--- src/rtl/stream_buffer_pipe.sv ---
// Valid/ready stream buffer with a registered head output, optional drop-on-full mode
// and a saturating drop counter.
module stream_buffer_pipe #(
    parameter int DATA_W    = 8,
    parameter int DEPTH     = 4,
    parameter int DROP_MODE = 0,
    parameter int CNT_W     = 16,
    localparam int LW       = $clog2(DEPTH + 1),
    localparam int PW       = $clog2(DEPTH)
) (
    input  logic              clk,
    input  logic              reset_n,
    input  logic              clear,
    input  logic [DATA_W-1:0] in,
    input  logic              in_valid,
    output logic              in_ready,
    output logic [DATA_W-1:0] out,
    output logic              out_valid,
    input  logic              out_ready,
    output logic [LW-1:0]     level,
    output logic [CNT_W-1:0]  drop_cnt
);

    logic [DATA_W-1:0] mem_r [DEPTH];
    logic [PW-1:0]     wr_ptr_r, rd_ptr_r, wr_ptr_nxt_s, rd_ptr_nxt_s;
    logic [LW-1:0]     level_r, level_nxt_s;
    logic [DATA_W-1:0] out_r, out_nxt_s;
    logic [CNT_W-1:0]  drop_cnt_r, drop_cnt_nxt_s;
    logic              in_ready_r, in_ready_nxt_s, out_valid_r;
    logic              full_s, push_s, pop_s, drop_s;

    assign in_ready  = in_ready_r;
    assign out       = out_r;
    assign out_valid = out_valid_r;
    assign level     = level_r;
    assign drop_cnt  = drop_cnt_r;

    // Handshake decode and next-state computation for pointers, level, head and counter.
    always_comb begin
        full_s         = (level_r == LW'(DEPTH));
        push_s         = in_valid & in_ready_r & ~full_s;
        pop_s          = out_valid_r & out_ready;
        drop_s         = (DROP_MODE != 0) & in_valid & in_ready_r & full_s;
        wr_ptr_nxt_s   = wr_ptr_r;
        rd_ptr_nxt_s   = rd_ptr_r;
        level_nxt_s    = level_r;
        out_nxt_s      = out_r;
        drop_cnt_nxt_s = drop_cnt_r;
        if (clear) begin
            wr_ptr_nxt_s   = PW'(0);
            rd_ptr_nxt_s   = PW'(0);
            level_nxt_s    = LW'(0);
            drop_cnt_nxt_s = CNT_W'(0);
        end else begin
            if (push_s) begin
                wr_ptr_nxt_s = wr_ptr_r + PW'(1);
            end else begin
                wr_ptr_nxt_s = wr_ptr_r;
            end
            if (pop_s) begin
                rd_ptr_nxt_s = rd_ptr_r + PW'(1);
            end else begin
                rd_ptr_nxt_s = rd_ptr_r;
            end
            case ({push_s, pop_s})
                2'b10:   level_nxt_s = level_r + LW'(1);
                2'b01:   level_nxt_s = level_r - LW'(1);
                default: level_nxt_s = level_r;
            endcase
            if (drop_s && (drop_cnt_r != {CNT_W{1'b1}})) begin
                drop_cnt_nxt_s = drop_cnt_r + CNT_W'(1);
            end else begin
                drop_cnt_nxt_s = drop_cnt_r;
            end
            // The new head may be the beat being written in this very cycle.
            if (level_nxt_s != LW'(0)) begin
                if (push_s && (wr_ptr_r == rd_ptr_nxt_s)) begin
                    out_nxt_s = in;
                end else begin
                    out_nxt_s = mem_r[rd_ptr_nxt_s];
                end
            end else begin
                out_nxt_s = out_r;
            end
        end
        if (DROP_MODE != 0) begin
            in_ready_nxt_s = 1'b1;
        end else begin
            in_ready_nxt_s = (level_nxt_s != LW'(DEPTH));
        end
    end

    // Storage array; contents are deliberately left unreset.
    always_ff @(posedge clk) begin
        if (push_s && !clear) begin
            mem_r[wr_ptr_r] <= in;
        end
    end

    // State and output registers.
    always_ff @(posedge clk or negedge reset_n) begin
        if (!reset_n) begin
            wr_ptr_r    <= PW'(0);
            rd_ptr_r    <= PW'(0);
            level_r     <= LW'(0);
            out_r       <= DATA_W'(0);
            out_valid_r <= 1'b0;
            in_ready_r  <= 1'b0;
            drop_cnt_r  <= CNT_W'(0);
        end else begin
            wr_ptr_r    <= wr_ptr_nxt_s;
            rd_ptr_r    <= rd_ptr_nxt_s;
            level_r     <= level_nxt_s;
            out_r       <= out_nxt_s;
            out_valid_r <= (level_nxt_s != LW'(0));
            in_ready_r  <= in_ready_nxt_s;
            drop_cnt_r  <= drop_cnt_nxt_s;
        end
    end

endmodule

--- config.mk ---
export PLATFORM = ihp-sg13g2
export DESIGN_NAME = stream_buffer_pipe
export DESIGN_NICKNAME = d
export VERILOG_FILES = /design/src/rtl/stream_buffer_pipe.sv
export SDC_FILE = /design/constraint.sdc
export NUM_CORES = 1
export LEC_CHECK = 0
export BUFFER_PORTS_ARGS = -buffer_cell sg13g2_buf_1
export CELL_PAD_IN_SITES_DETAIL_PLACEMENT = 1
export CELL_PAD_IN_SITES_GLOBAL_PLACEMENT = 1
export CORE_MARGIN = 35
export CORE_UTILIZATION = 50
export DETAILED_ROUTE_END_ITERATION = 8
export PLACE_DENSITY = 0.86
export SYNTH_ARGS = -nofsm -noshare
export SYNTH_HDL_FRONTEND = slang
export SYNTH_SLANG_ARGS = --single-unit
export TNS_END_PERCENT = 1
--- constraint.sdc ---
create_clock -name clk -period 1.7 [get_ports clk]
set_input_delay 0.085 -clock clk [delete_from_list [all_inputs] [get_ports clk]]
set_output_delay 0.085 -clock clk [all_outputs]
set_load 0.005 [all_outputs]
### Word level (Yosys, flattened, before mapping)

Memory sizes are Yosys's and may differ from the RTL's. A register that Yosys moved wholly into a read port is not among the register bits.
Index checks and enable logic that the tools add are counted.

| word-level totals | value |
|---|---|
| register bits after elaboration | 9 |
| bits in writable memories | 32 |
| input bits | 13 |
| logic and storage cells | 36 |
| memories | 1 |

| cells by class | value |
|---|---|
| add/subtract/negate cells | 4 |
| equal/unequal tests | 4 |
| multiplexer cells | 10 |
| bitwise gates (word level) | 5 |
| reductions and logical operators | 7 |

Memory list:

| name | depth | bits a word | rd ports | clocked after Yosys merged registers in | write ports | line | text |
|---|---|---|---|---|---|---|---|
| mem_r | 4 | 8 | 1 | 1 | 1 | 24 | `logic [DATA_W-1:0] mem_r [DEPTH];` |

Operators with widths:

| cell | number |
|---|---|
| $mux 2 | 5 |
| $mux 3 | 2 |
| $pmux 3 s2 | 1 |
| $reduce_bool 3->1 | 2 |
| $add 2x1->2 const B | 2 |
| $add 3x1->3 const B | 1 |
| $and 1x1->1 | 3 |
| $eq 3x3->1 const B | 1 |
| $ne 3x3->1 const B | 1 |
| $sub 3x1->3 const B | 1 |
| $eq 2x1->1 const B | 1 |
| $eq 2x2->1 const B | 1 |
| $logic_not 1->1 | 2 |
| $mux 1 | 2 |
| $not 1->1 | 2 |
| $reduce_and 2->1 | 1 |
| $reduce_bool 2->1 | 1 |
| $logic_and 1x1->1 | 1 |

### Longest topological paths before layout

Gate-level depths: netlist of run 1.

| depth | value |
|---|---|
| depth in word-level cells | 8 |
| depth in mapped cells | 9 |
| depth with buffers taken out | 6 |

### Worst setup path before layout of run 1

No wires, ideal clock.

| timing path | value |
|---|---|
| path type | reg-to-reg |
| from | register level_r[0] (netlist: level[0]) |
| to | memory mem_r[1][0] |
| setup time | 0.122 ns |
| arrival time | 0.997 ns |
| required time | 1.578 ns |
| path slack | 0.581 ns |
| stages on the path, launching flop included | 8 |
| period minus slack after synthesis | 1.119 ns |
| path through | dfrbpq_1 > buf_8 > nor2_2 > a21oi_2 > nor2b_1 > and3_1 > buf_2 > mux2_1 |

| between the ends | value |
|---|---|
| cells in the longest elaborated chain, start to end | 6 |

Ends and longest elaborated chain:

| what | line | text |
|---|---|---|
| start, declared | 26 | `logic [LW-1:0] level_r, level_nxt_s;` |
| start signal, assigned | 113 | `level_r <= level_nxt_s;` |
| $eq 3x3->1 | 40 | `full_s = (level_r == LW'(DEPTH));` |
| $not 1->1 | 41 | `push_s = in_valid & in_ready_r & ~full_s;` |
| $and 1x1->1 | 41 |  |
| $logic_and 1x1->1 | 95 | `if (push_s && !clear) begin` |
| $mux 1 | 95 |  |
| $mux 1 (not written as such) | 96 | `mem_r[wr_ptr_r] <= in;` |
| end, declared | 24 |  |

Every way passes these cells.

### Worst setup path after layout of run 1

| timing path | value |
|---|---|
| from | register in_ready_r (netlist: in_ready) |
| to | register out_r[2] (netlist: out[2]), read port of mem_r |

| between the ends | value |
|---|---|
| cells in the longest elaborated chain, start to end | 7 |
| elaborated cells on any way between the ends | 8 |

Ends and longest elaborated chain:

| what | line | text |
|---|---|---|
| start, declared | 29 | `logic in_ready_r, in_ready_nxt_s, out_valid_r;` |
| start signal, assigned | 116 | `in_ready_r <= in_ready_nxt_s;` |
| $and 1x1->1 (*) (2 in series) | 41 |  |
| $eq 2x1->1 / $eq 2x2->1 (equally long branches) | 65 | `case ({push_s, pop_s})` |
| $pmux 3 s2 (*) | 65 |  |
| $mux 3 (*) | 49 | `if (clear) begin` |
| $reduce_bool 3->1 (*) | 76 | `if (level_nxt_s != LW'(0)) begin` |
| $reduce_and 2->1 (no source line) (*) | n/a |  |
| end, declared | 27 | `logic [DATA_W-1:0] out_r, out_nxt_s;` |

Every way passes the cells marked *; elsewhere a longest branch is shown, timed or not. The select of a mux whose other input is x is not followed.
A chain may end at the register's enable or synchronous reset.

==> run summary, run 1 <==
==================================================================================
Gate count after technology mapping                                            295
Max Clock Skew                                                         0.002933 ns
Cell area after synthesis                                             0.005080 mm^2
Placed wire-length estimate after detailed placement                       8231 um
Post-layout net count                                                          382
Count of unresolved DRC violations after routing                                 0
Buffers on Ports                                                                25
Buffers from clock root to sink, at most                                         2
Antenna violations before repair                                                 0
Highest clock rate                                                       693.9 MHz
Endpoints failing setup                                                          0
Mean instance size in the synthesized netlist                           17.22 um^2
Worst-path fanout max                                                            8
Count of state elements after synthesis                                         49
Slowest stage cell, crit path                                              o21ai_1
Most used cell, CP                                                         a22oi_1
Share of final-layout standard cells stronger than drive strength 1         4.545%
Clock tree from TritonCTS                                                    built
Routability-driven placement congestion ratio                               0.5027
Reg-to-Reg Start                                                      in_ready$_DFF_PN0_
Global-route total usage across every layer                                 4.949%
Slew at the pin closest to its max-slew limit                            0.3862 ns
Largest net degree at the start of global routing                                9
Series of cell instances along the critical path                      nand2_2 -> nor2_1 -> a22oi_1 -> o21ai_1 -> buf_2 -> a21oi_1 -> a22oi_1
Dpl cell area                                                         0.005432 mm^2
Worst rel slew slack                                                        84.60%
Share of synthesized area occupied by flip-flops and latches                47.25%
Area of the placeable core                                            0.009480 mm^2
Max-fanout violation count                                                       0
Wire length of the first global-routing pass                             16,240 um
Vias in the first global route                                               2,399
Hold/Removal Path Class                                                   in2async
Area growth syn-to-layout                                                   10.25%
DIE AREA                                                              0.02917 mm^2
Total length of routed Metal4 wires                                         221 um
CTS H-tree depth                                                                 3
Worst endpoint data arrival time                                           1.55 ns
Shortest clock period the worst path allows after layout                  1.441 ns
Total setup buffers inserted after CTS                                           0
RSZ-0062 raised after global routing                                         false
Final global-route overflow total                                                0
Inserted Clock Buffers                                                           9
Via count                                                                    2,243
Type of origin of the critical path                                           flop
Insertion delay to the later sink of the worst-skew pair                   0.23 ns
Detailed Route Iter0 Violations                                                140
Cell at the root of the clock tree                                           buf_4
Sort of element at the end of the critical path                               flop
Max capacitance violation total                                                  0
Post-route cell area                                                  0.005601 mm^2
Overall routed net length                                                10,580 um
Clock-pin slew on the worst setup and hold paths                           0.05 ns
Required time reported for the critical path endpoint                      1.81 ns
Remaining antenna violation count                                                0
Highest cell delay on the worst timing path                                0.34 ns
Detailed Routing Iterations Pass 1                                               4
Die Height                                                                170.8 um
Top metal layer carrying routed signals                                     Metal4
Hold-fix buffer count after cts                                                  0
Number of distinct library cells after synthesis                                31
Site Rows                                                                       25
Detailed-route wire length per cell                                       28.30 um
Worst reg2reg setup slack                                                  0.26 ns
Boundary pin count                                                              42
Share of the clock period used by the worst path                            84.77%
Critical setup path kind                                                   reg2reg
CTS-repair resized insts                                                         0
Synth Warn #                                                                     1
Hold Fails Final Rpt                                                             0
Result of the run                                                     finished, final reports clean
Power density normalized to cell area                                 671.2 mW/mm^2
Max-slew violation total from the final report                                   0
Number of vias per cell                                                      5.997
Diode insertion count for antenna repair                                         0
Clock sink total                                                                49
Worst R2R End                                                         out[2]$_DFFE_PN0P_
Post-route Metal2 wirelength                                               5939 um
Detailed-routed wire length on Metal3                                      4421 um
Filler cell count in the final layout                                          655
Static power due to leakage                                               226.7 nW
Taps Inserted                                                                    0
Number of cells on the worst reg-to-reg path                                     7
Setup TNS                                                                     0 ns
Max VDD drop                                                              5.124 mV
Die outline width                                                         170.8 um
Initial Utilization                                                         53.59%
==================================================================================
worst max path at each step:
stage	to	startpoint	cells past startpoint
detailed placement	out[4]$_DFFE_PN0P_	in_ready$_DFF_PN0_	7
finish	out[2]$_DFFE_PN0P_	in_ready$_DFF_PN0_	7
CTS	out[4]$_DFFE_PN0P_	in_ready$_DFF_PN0_	7
global route	out[2]$_DFFE_PN0P_	in_ready$_DFF_PN0_	7
floorplan	mem_r[1][0]$_DFFE_PP_	level[0]$_DFF_PN0_	7
global placement	mem_r[1][7]$_DFFE_PP_	in_ready$_DFF_PN0_	5
metrics by stage:
stage / power, mW / worst slack [ns] / instances / hold WS, ns / util (%)
6_report: 3.759 / 0.2588 / 374 / 0.09431 / 59.08
5_1_grt: 3.968 / 0.1560 / 374 / 0.07240 / 59.08
3_5_place_dp: 3.304 / 0.2921 / 358 / 0.2869 / 57.30
2_1_floorplan: 3.024 / 0.5814 / 341 / 0.1820 / -
4_1_cts: 3.788 / 0.2720 / 374 / 0.07699 / 59.08
3_3_place_gp: 3.234 / 0.3956 / 358 / 0.2878 / 57.30
state kept, by name, indices dropped and copies added, names as in the netlist:
register and cells:
out 8, in_ready 1, out_valid 1, mem_r 32, level 3, wr_ptr_r 2
rd_ptr_r 2
worst max-delay path: cells and delay by family (launching register included):
kind                   cells  cell delay (ns)
AOI/OAI and AO/OA          4             0.61
and+or+nand+nor            2             0.30
buffers and inverters      1             0.22
DFF                        1             0.20
logic make-up after synthesis:
family / Yosys count / synth area share (%)
buffers and inverters: 50 / 8.822
multiplexers: 40 / 14.29
XOR/XNOR: 9 / 2.572
AO/OA/AOI/OAI: 69 / 13.07
other: 2 / 0.2857
flip-flops: 49 / 47.25
AND/OR/NAND/NOR: 76 / 13.72
final cells by class:
cell class	count	area [um^2]	area share (%)
sequential	49	2400	42.86
multi-input combinational	194	2217	39.59
timing repair buffer	55	401.0	7.159
tie	48	348.4	6.220
clock buffer	9	130.6	2.332
inverter	12	65.32	1.166
clock inverter	7	38.10	0.6803
where the power goes:
| part | switching (mW) | total, mW | internal [mW] |
|---|---|---|---|
| Clock | 0.272 | 0.480 | 0.208 |
| Combinational | 0.485 | 0.938 | 0.453 |
| Sequential | 0.194 | 2.34 | 2.15 |
synthesized netlist by cell type:
library cell | count | area share [%]
a21oi_1 | 19 | 3.4
a21oi_2 | 2 | 0.57
a221oi_1 | 2 | 0.57
a22oi_1 | 9 | 1.9
and2_1 | 3 | 0.54
and3_1 | 2 | 0.50
buf_1 | 26 | 3.7
buf_16 | 1 | 0.89
buf_2 | 7 | 1.3
buf_4 | 1 | 0.29
buf_8 | 3 | 1.4
dfrbpq_1 | 49 | 47
inv_1 | 12 | 1.3
mux2_1 | 40 | 14
nand2_1 | 5 | 0.71
nand2_2 | 1 | 0.21
nand2b_1 | 1 | 0.18
nand2b_2 | 1 | 0.29
nand3_1 | 3 | 0.54
nand3b_1 | 9 | 2.3
nor2_1 | 26 | 3.7
nor2_2 | 1 | 0.21
nor2b_1 | 1 | 0.18
nor3_1 | 19 | 3.4
nor3_2 | 2 | 0.64
o21ai_1 | 37 | 6.6
or2_1 | 2 | 0.36
tiehi | 1 | 0.14
tielo | 1 | 0.14
xnor2_1 | 8 | 2.3
xor2_1 | 1 | 0.29
layer usage:
layer   track usage, %  vias to the layer above
Metal1               -                     1150
Metal2           12.80                     1052
Metal3           7.554                       41
Metal4               0                        0
Metal5               0                        -
cells in the final DEF (no fill, tap or decap), types with 2 or more instances in the layout:
cell type,n
buf_1,54
tiehi,32
a221oi_1,2
dfrbpq_1,49
nand3b_1,9
a21oi_1,19
nor3_2,2
a22oi_1,9
nand3_1,3
or2_1,2
tielo,16
nor2_1,26
buf_4,9
nor3_1,19
o21ai_1,37
xnor2_1,8
a21oi_2,2
nand2_1,5
mux2_1,40
inv_1,19
and3_1,2
and2_1,3
(Power assumes the default switching activity.)
==> run 2, diff against run 1 <==
--- a/config.mk
+++ b/config.mk
@@ -5,13 +5,14 @@
 export SDC_FILE = /design/constraint.sdc
 export NUM_CORES = 1
 export LEC_CHECK = 0
+export ABC_AREA = 1
 export BUFFER_PORTS_ARGS = -buffer_cell sg13g2_buf_1
 export CELL_PAD_IN_SITES_DETAIL_PLACEMENT = 1
 export CELL_PAD_IN_SITES_GLOBAL_PLACEMENT = 1
 export CORE_MARGIN = 35
-export CORE_UTILIZATION = 50
+export CORE_UTILIZATION = 44
 export DETAILED_ROUTE_END_ITERATION = 8
-export PLACE_DENSITY = 0.86
+export PLACE_DENSITY = 0.8
 export SYNTH_ARGS = -nofsm -noshare
 export SYNTH_HDL_FRONTEND = slang
 export SYNTH_SLANG_ARGS = --single-unit
==> constraint.sdc (replaced) <==
create_clock -name clk -period 1.5 [get_ports clk]
set_input_delay 0.075 -clock clk [delete_from_list [all_inputs] [get_ports clk]]
set_output_delay 0.075 -clock clk [all_outputs]
set_load 0.005 [all_outputs]
==> run summary, run 2 <==
==================================================================================
Cell at the root of the clock tree                                           buf_4
Fraction of power consumed by sequential logic                               59.1%   -3.2 points
Cell family contributing the most delay on the critical path          simple AND/OR/NAND/NOR gates
Setup TNS                                                                     0 ns   unchanged
Area of the placeable core                                            0.01000 mm^2   +5.5%
Number of cells on the worst reg-to-reg path                                     9   +2
Synth Warn #                                                                     1   unchanged
Total area of multi-input combinational cells                         0.001874 mm^2   -15%
Highest clock rate                                                       736.2 MHz   +6.1%
Max Clock Skew                                                         0.004405 ns   +0.001472 ns
Critical path startpoint                                              level[1]$_DFF_PN0_
Max VDD drop                                                              6.474 mV   +26%
Result of the run                                                     finished, final reports clean
Die Height                                                                172.0 um   +0.71%
Path length in cells of the critical path                                        9   +2
Max-slew violation total from the final report                                   0   unchanged
CTS H-tree depth                                                                 3   unchanged
Worst-case setup margin in the final layout                              0.1417 ns   -0.1172 ns
Internal Pwr Total                                                        3.310 mW   +18%
Largest net degree at the start of global routing                                9   unchanged
Diode insertion count for antenna repair                                         0   unchanged
Hold/Removal Path Class                                                     in2reg
Relative contribution of combinational cells to total power                  28.9%   +4.0 points
Register area                                                         0.002400 mm^2   unchanged
Final global-route overflow total                                                0   unchanged
Area growth syn-to-layout                                                   15.45%
Worst reg2reg setup slack                                                  0.14 ns   -0.12 ns
Max-fanout violation count                                                       0   unchanged
Non-filler cells in the finished layout                                        400   +7.0%
Gate count after technology mapping                                            312   +5.8%
Most used cell, CP                                                         nand2_1
Switching power                                                           1.235 mW   +30%
Routability-driven placement congestion ratio                               0.4993   -0.68%
Placed wire-length estimate after detailed placement                       7605 um   -7.6%
Max capacitance violation total                                                  0   unchanged
Clock-pin slew on the worst setup and hold paths                           0.05 ns   about the same
Wire length of the first global-routing pass                             14,930 um   -8.1%
Max reg flops                                                                   32   unchanged
Slowest stage cell, crit path                                             dfrbpq_1
Endpoints failing setup                                                          0   unchanged
Most frequent cells in the layout                                     nand2_1, dfrbpq_1, buf_1, o21ai_1, tiehi
Count of unresolved DRC violations after routing                                 0   unchanged
Via count                                                                    2,141   -4.5%
Clock sink total                                                                49   unchanged
Share of the clock period used by the worst path                            90.55%   +5.8 points
Inserted Clock Buffers                                                           9   unchanged
Slew at the pin closest to its max-slew limit                            0.2533 ns   -0.1329 ns
Number of stages on the worst hold path                                          2
Remaining antenna violation count                                                0   unchanged
Taps Inserted                                                                    0   unchanged
Antenna violations before repair                                                 0   unchanged
Overall routed net length                                                  9571 um   -9.6%
Number of vias per cell                                                      5.353   -11%
Buffers from clock root to sink, at most                                         2   unchanged
Boundary pin count                                                              42   unchanged
Most common library cell in the layout ignoring fill and taps              nand2_1
Reg-to-Reg Start                                                      level[1]$_DFF_PN0_
Power consumption                                                         4.545 mW   +21%
Detailed Route Iter0 Violations                                                110   -21%
Global-route total usage across every layer                                 4.559%   -0.39 points
Worst R2R End                                                         mem_r[2][3]$_DFFE_PP_
Hold Crit Endpoint                                                    rd_ptr_r[1]$_DFF_PN0_
Hold Fails Final Rpt                                                             0   unchanged
Static power due to leakage                                               273.3 nW   +21%
Sort of element at the end of the critical path                               flop
Cell area after synthesis                                             0.004580 mm^2   -9.9%
Mean instance size in the synthesized netlist                           14.68 um^2   -15%
Placed Instances                                                               384   +7.3%
DIE AREA                                                              0.02959 mm^2   +1.4%
Hold-fix buffer count after cts                                                  0   unchanged
Worst slack, placed                                                      0.1203 ns   -0.1718 ns
Insertion delay to the later sink of the worst-skew pair                   0.24 ns   about the same
Shortest clock period the worst path allows after layout                  1.358 ns   -0.08285 ns
Buffers on Ports                                                                25   unchanged
Site Rows                                                                       26   +4.0%
Worst rel slew slack                                                        89.90%   +5.3 points
Worst Hold Margin                                                       0.05916 ns   -0.03516 ns
Register containing the most flip-flops in the final layout                  mem_r
Area fraction of the dominant cell type after synthesis                     52.42%   +5.2 points
Ranking of synthesized cells by instance count                        nand2_1, dfrbpq_1, o21ai_1
Final core utilization                                                      52.87%   -6.2 points
RSZ-0062 raised after global routing                                         false
Proportion of power drawn by the clock network                               12.1%   -0.7 points
Count of state elements after synthesis                                         49   unchanged
Worst-path fanout max                                                            8   unchanged
Share of final-layout standard cells stronger than drive strength 1         6.500%   +2.0 points
Detailed Routing Iterations Pass 1                                               4   unchanged
Fraction of power spent switching nets                                      27.17%   +1.9 points
Buffers & Inverters on Critical Path                                             2   +1
Filler cell count in the final layout                                          729   +11%
Series of cell instances along the critical path                      nor2_2 -> nand2_1 -> nand2_2 -> inv_1 -> nand2_1 -> nor2_1 -> nand2_1 -> buf_1 -> o21ai_1
Critical setup path kind                                                   reg2reg
Vias in the first global route                                               2,280   -5.0%
Worst endpoint data arrival time                                           1.47 ns   -0.08 ns
Type of origin of the critical path                                           flop
Ranking of synthesized cells by area                                  dfrbpq_1, nand2_1, o21ai_1, nand3b_1, nand3_1
Power density normalized to cell area                                 859.7 mW/mm^2   +28%
Biggest area consumer among synthesized cells                             dfrbpq_1
Dpl cell area                                                         0.005113 mm^2   -5.9%
Share of synthesized area occupied by flip-flops and latches                52.42%   +5.2 points
Highest cell delay on the worst timing path                                0.22 ns   -0.12 ns
Initial Utilization                                                         45.79%   -7.8 points
Required time reported for the critical path endpoint                      1.61 ns   -0.20 ns
Origin of the worst min-delay path                                           clear
Post-synth top flop                                                       dfrbpq_1
Clock tree from TritonCTS                                                    built
Die outline width                                                         172.0 um   +0.71%
Detailed-route wire length per cell                                       23.93 um   -15%
Cell with the most instances after synthesis                               nand2_1
Post-route cell area                                                  0.005287 mm^2   -5.6%
Post-layout net count                                                          408   +6.8%
Number of distinct library cells after synthesis                                20   -35%
==================================================================================
[run 2: cell types whose count changed after synthesis, moves of 6 or more]
cell      before  now
nand2_1        5   89
mux2_1        40    0
nand3_1        3   23
nor3_1        19    0
a21oi_1       19    1
nand2b_1       1   19
a22oi_1        9    0
nand3b_1       9   17
xnor2_1        8    2
[run 2: cells by family (layout without fill, tap and decap cells)]
kind of cell           after synthesis  in the layout  share of synthesized area [%]
flip-flops                          49             49                          52.42
buffers and inverters               44             86                          6.418
AO/OA/AOI/OAI                       36             36                          7.448
XOR/XNOR                             2              2                         0.6339
AND/OR/NAND/NOR                    179            179                          32.77
other                                2             48                         0.3170
[run 2: repair_timing]
action,4_1_cts,5_1_grt
endpoints found under the setup margin,0,6
setup buffers,0,0
resized for setup,0,2
[run 2: metal layers]
layer   global-route usage (%)  up-vias  routed length [um]
Metal3                   7.176       20                4166
Metal2                   11.52      974                5349
Metal1                       -     1147                   -
Metal4                       0        0                  55
Metal5                       0        -                   0
[run 2: how the worst max path moves through the flow]
| stage | to | slack, ns |
|---|---|---|
| after CTS | out[3]$_DFFE_PN0P_ | 0.11 |
| after floorplan | out[0]$_DFFE_PN0P_ | 0.35 |
| after global placement | out[6]$_DFFE_PN0P_ | 0.20 |
| after global routing | mem_r[0][3]$_DFFE_PP_ | 0.002 |
| after detailed placement | out[3]$_DFFE_PN0P_ | 0.12 |
| final | mem_r[2][3]$_DFFE_PP_ | 0.14 |
[run 2: cell type report]
class / count / area share [%]
clock buffers: 9 / 2.471
clock inverters: 7 / 0.7207
inverters: 19 / 2.025
multi-input cells: 217 / 35.45
flip-flops and latches: 49 / 45.40
tie cells: 48 / 6.589
repair buffers: 51 / 7.344
[run 2: power by group through the flow]
stage          sequential (mW)  combinational (mW)  clock, mW
2_1_floorplan             2.66               0.933          0
3_3_place_gp              2.71                1.27          0
3_5_place_dp              2.71                1.31          0
4_1_cts                   2.69                1.32      0.568
5_1_grt                   2.72                1.51      0.619
6_report                  2.68                1.31      0.549
==> run 3, diff against run 2 <==
--- a/config.mk
+++ b/config.mk
@@ -9,6 +9,7 @@
 export BUFFER_PORTS_ARGS = -buffer_cell sg13g2_buf_1
 export CELL_PAD_IN_SITES_DETAIL_PLACEMENT = 1
 export CELL_PAD_IN_SITES_GLOBAL_PLACEMENT = 1
+export CORE_ASPECT_RATIO = 0.5
 export CORE_MARGIN = 35
 export CORE_UTILIZATION = 44
 export DETAILED_ROUTE_END_ITERATION = 8
==> run summary, run 3 (same netlist as run 2, synthesis figures left out) <==
==================================================================================
Worst-path fanout max                                                            5   -3
Number of stages on the worst hold path                                          2   unchanged
Hold/Removal Path Class                                                     in2reg
Most frequent cells in the layout                                     nand2_1, dfrbpq_1, buf_1, o21ai_1, tiehi
Max reg flops                                                                   32   unchanged
Cell at the root of the clock tree                                           buf_8
Highest cell delay on the worst timing path                                0.19 ns   -0.03 ns
Remaining antenna violation count                                                0   unchanged
Number of vias per cell                                                      5.289   -1.2%
Detailed Route Iter0 Violations                                                 98   -11%
Clock tree from TritonCTS                                                    built
Detailed-route wire length per cell                                       24.40 um   +2.0%
Path length in cells of the critical path                                       12   +3
Largest net degree at the start of global routing                                9   unchanged
Highest clock rate                                                       734.0 MHz   -0.30%
Buffers on Ports                                                                25   unchanged
DIE AREA                                                              0.03046 mm^2   +2.9%
Area of the placeable core                                            0.009798 mm^2   -2.0%
Series of cell instances along the critical path                      nand2_2 -> inv_2 -> nand2_2 -> xnor2_1 -> buf_2 -> buf_4 -> nand3b_1 -> nand2_1 -> nand2_1 -> nand2_1 -> nand2_1 -> nand2_1
Routability-driven placement congestion ratio                               0.5405   +8.3%
Most common library cell in the layout ignoring fill and taps              nand2_1
Wire length of the first global-routing pass                             15,000 um   +0.44%
Post-layout net count                                                          409   +0.25%
Global-route total usage across every layer                                 4.336%   -0.22 points
Endpoints failing setup                                                          0   unchanged
Cell family contributing the most delay on the critical path          simple AND/OR/NAND/NOR gates
Result of the run                                                     finished, final reports clean
Slew at the pin closest to its max-slew limit                            0.2314 ns   -0.02190 ns
Type of origin of the critical path                                           flop
Share of final-layout standard cells stronger than drive strength 1         7.481%   +0.98 points
Clock sink total                                                                49   unchanged
Hold-fix buffer count after cts                                                  0   unchanged
Die Height                                                                142.1 um   -17%
Sort of element at the end of the critical path                               flop
Worst rel slew slack                                                        90.77%   +0.87 points
Share of the clock period used by the worst path                            90.83%   +0.27 points
Taps Inserted                                                                    0   unchanged
Final global-route overflow total                                                0   unchanged
Static power due to leakage                                               252.8 nW   -7.5%
Max VDD drop                                                              12.60 mV   +95%
RSZ-0062 raised after global routing                                          true
Critical setup path kind                                                   reg2reg
Boundary pin count                                                              42   unchanged
Detailed Routing Iterations Pass 1                                               4   unchanged
Hold Fails Final Rpt                                                             0   unchanged
Slowest stage cell, crit path                                             dfrbpq_1
Buffers from clock root to sink, at most                                         2   unchanged
Site Rows                                                                       18   -31%
Power density normalized to cell area                                 900.4 mW/mm^2   +4.7%
Max capacitance violation total                                                  0   unchanged
Max-fanout violation count                                                       0   unchanged
Vias in the first global route                                               2,295   +0.66%
Placed wire-length estimate after detailed placement                       7905 um   +3.9%
Worst slack, placed                                                     0.04180 ns   -0.07854 ns
Post-route cell area                                                  0.005391 mm^2   +2.0%
Count of unresolved DRC violations after routing                                 0   unchanged
Clock-pin slew on the worst setup and hold paths                           0.03 ns   -0.02 ns
Insertion delay to the later sink of the worst-skew pair                   0.18 ns   -0.06 ns
Inserted Clock Buffers                                                           9   unchanged
Max Clock Skew                                                         0.003722 ns   -0.0006834 ns
Die outline width                                                         214.3 um   +25%
Register containing the most flip-flops in the final layout                  mem_r
Worst-case setup margin in the final layout                              0.1376 ns   -0.004120 ns
CTS H-tree depth                                                                 3   unchanged
Number of cells on the worst reg-to-reg path                                    12   +3
Diode insertion count for antenna repair                                         0   unchanged
Most used cell, CP                                                         nand2_1
Antenna violations before repair                                                 0   unchanged
Worst endpoint data arrival time                                           1.42 ns   -0.05 ns
Buffers & Inverters on Critical Path                                             3   +1
Via count                                                                    2,121   -0.93%
Max-slew violation total from the final report                                   0   unchanged
Overall routed net length                                                  9784 um   +2.2%
Required time reported for the critical path endpoint                      1.56 ns   -0.05 ns
Filler cell count in the final layout                                          731   +0.27%
Initial Utilization                                                         46.74%   +0.95 points
Shortest clock period the worst path allows after layout                  1.362 ns   +0.004120 ns
Dpl cell area                                                         0.005082 mm^2   -0.60%
Area growth syn-to-layout                                                   17.71%
==================================================================================
==> run 3: cell types whose count changed in the layout (fill, tap and decap cells not counted), sizes merged <==
cell / previous run / this run
buf: 60 / 61
==> run 3: area by class of cell <==
class / instances / area (um^2) / share of cell area (%)
Clock inverter: 7 / 38.10 / 0.7068
Clock buffer: 9 / 212.3 / 3.938
Multi-Input combinational cell: 217 / 1878 / 34.84
Tie cell: 48 / 348.4 / 6.462
Timing Repair Buffer: 52 / 406.4 / 7.540
Sequential cell: 49 / 2400 / 44.53
Inverter: 19 / 107.1 / 1.986
==> run 3: power by group <==
group          total (mW)  switching, mW  internal (mW)
registers            2.69          0.178           2.51
clock network       0.802          0.346          0.456
logic                1.36          0.778          0.581
total                4.85           1.30           3.55
==> run 3: through the flow <==
step | cells | setup TNS (ns) | hold slack (ns) | power, mW | util [%]
2_1_floorplan | 358 | 0 | 0.1309 | 3.595 | -
3_3_place_gp | 381 | 0 | 0.2766 | 3.982 | 51.87
3_5_place_dp | 381 | 0 | 0.2786 | 4.051 | 51.87
4_1_cts | 397 | 0 | 0.1084 | 4.874 | 54.44
5_1_grt | 401 | -0.01222 | 0.1163 | 5.155 | 55.02
6_report | 401 | 0 | 0.1093 | 4.854 | 55.02
==> run 3: final timing paths <==
path,endpoint,slack [ns],from
setup / recovery,out[6]$_DFFE_PN0P_,0.14,out_valid$_DFF_PN0_
hold / removal,rd_ptr_r[1]$_DFF_PN0_,0.11,clear
setup reg to reg,out[6]$_DFFE_PN0P_,0.14,out_valid$_DFF_PN0_
hold reg to reg,mem_r[0][7]$_DFFE_PP_,0.29,mem_r[0][7]$_DFFE_PP_
max in group asynchronous,wr_ptr_r[0]$_DFFE_PN0P_,0.97,reset_n
min in group asynchronous,out[6]$_DFFE_PN0P_,0.23,reset_n
==> run 3: layer usage <==
metal | vias up | routed length, um | global-route usage [%]
Metal1 | 1147 | - | -
Metal2 | 952 | 4872 | 9.613
Metal3 | 22 | 4838 | 7.895
Metal4 | 0 | 73 | 0
Metal5 | - | 0 | 0
==> run 3: what timing repair did <==
item | 4_1_cts | 5_1_grt
resized for setup | 1 | 6
setup buffers | 0 | 4
pin swaps | 0 | 3
endpoints found under the setup margin | 1 | 15
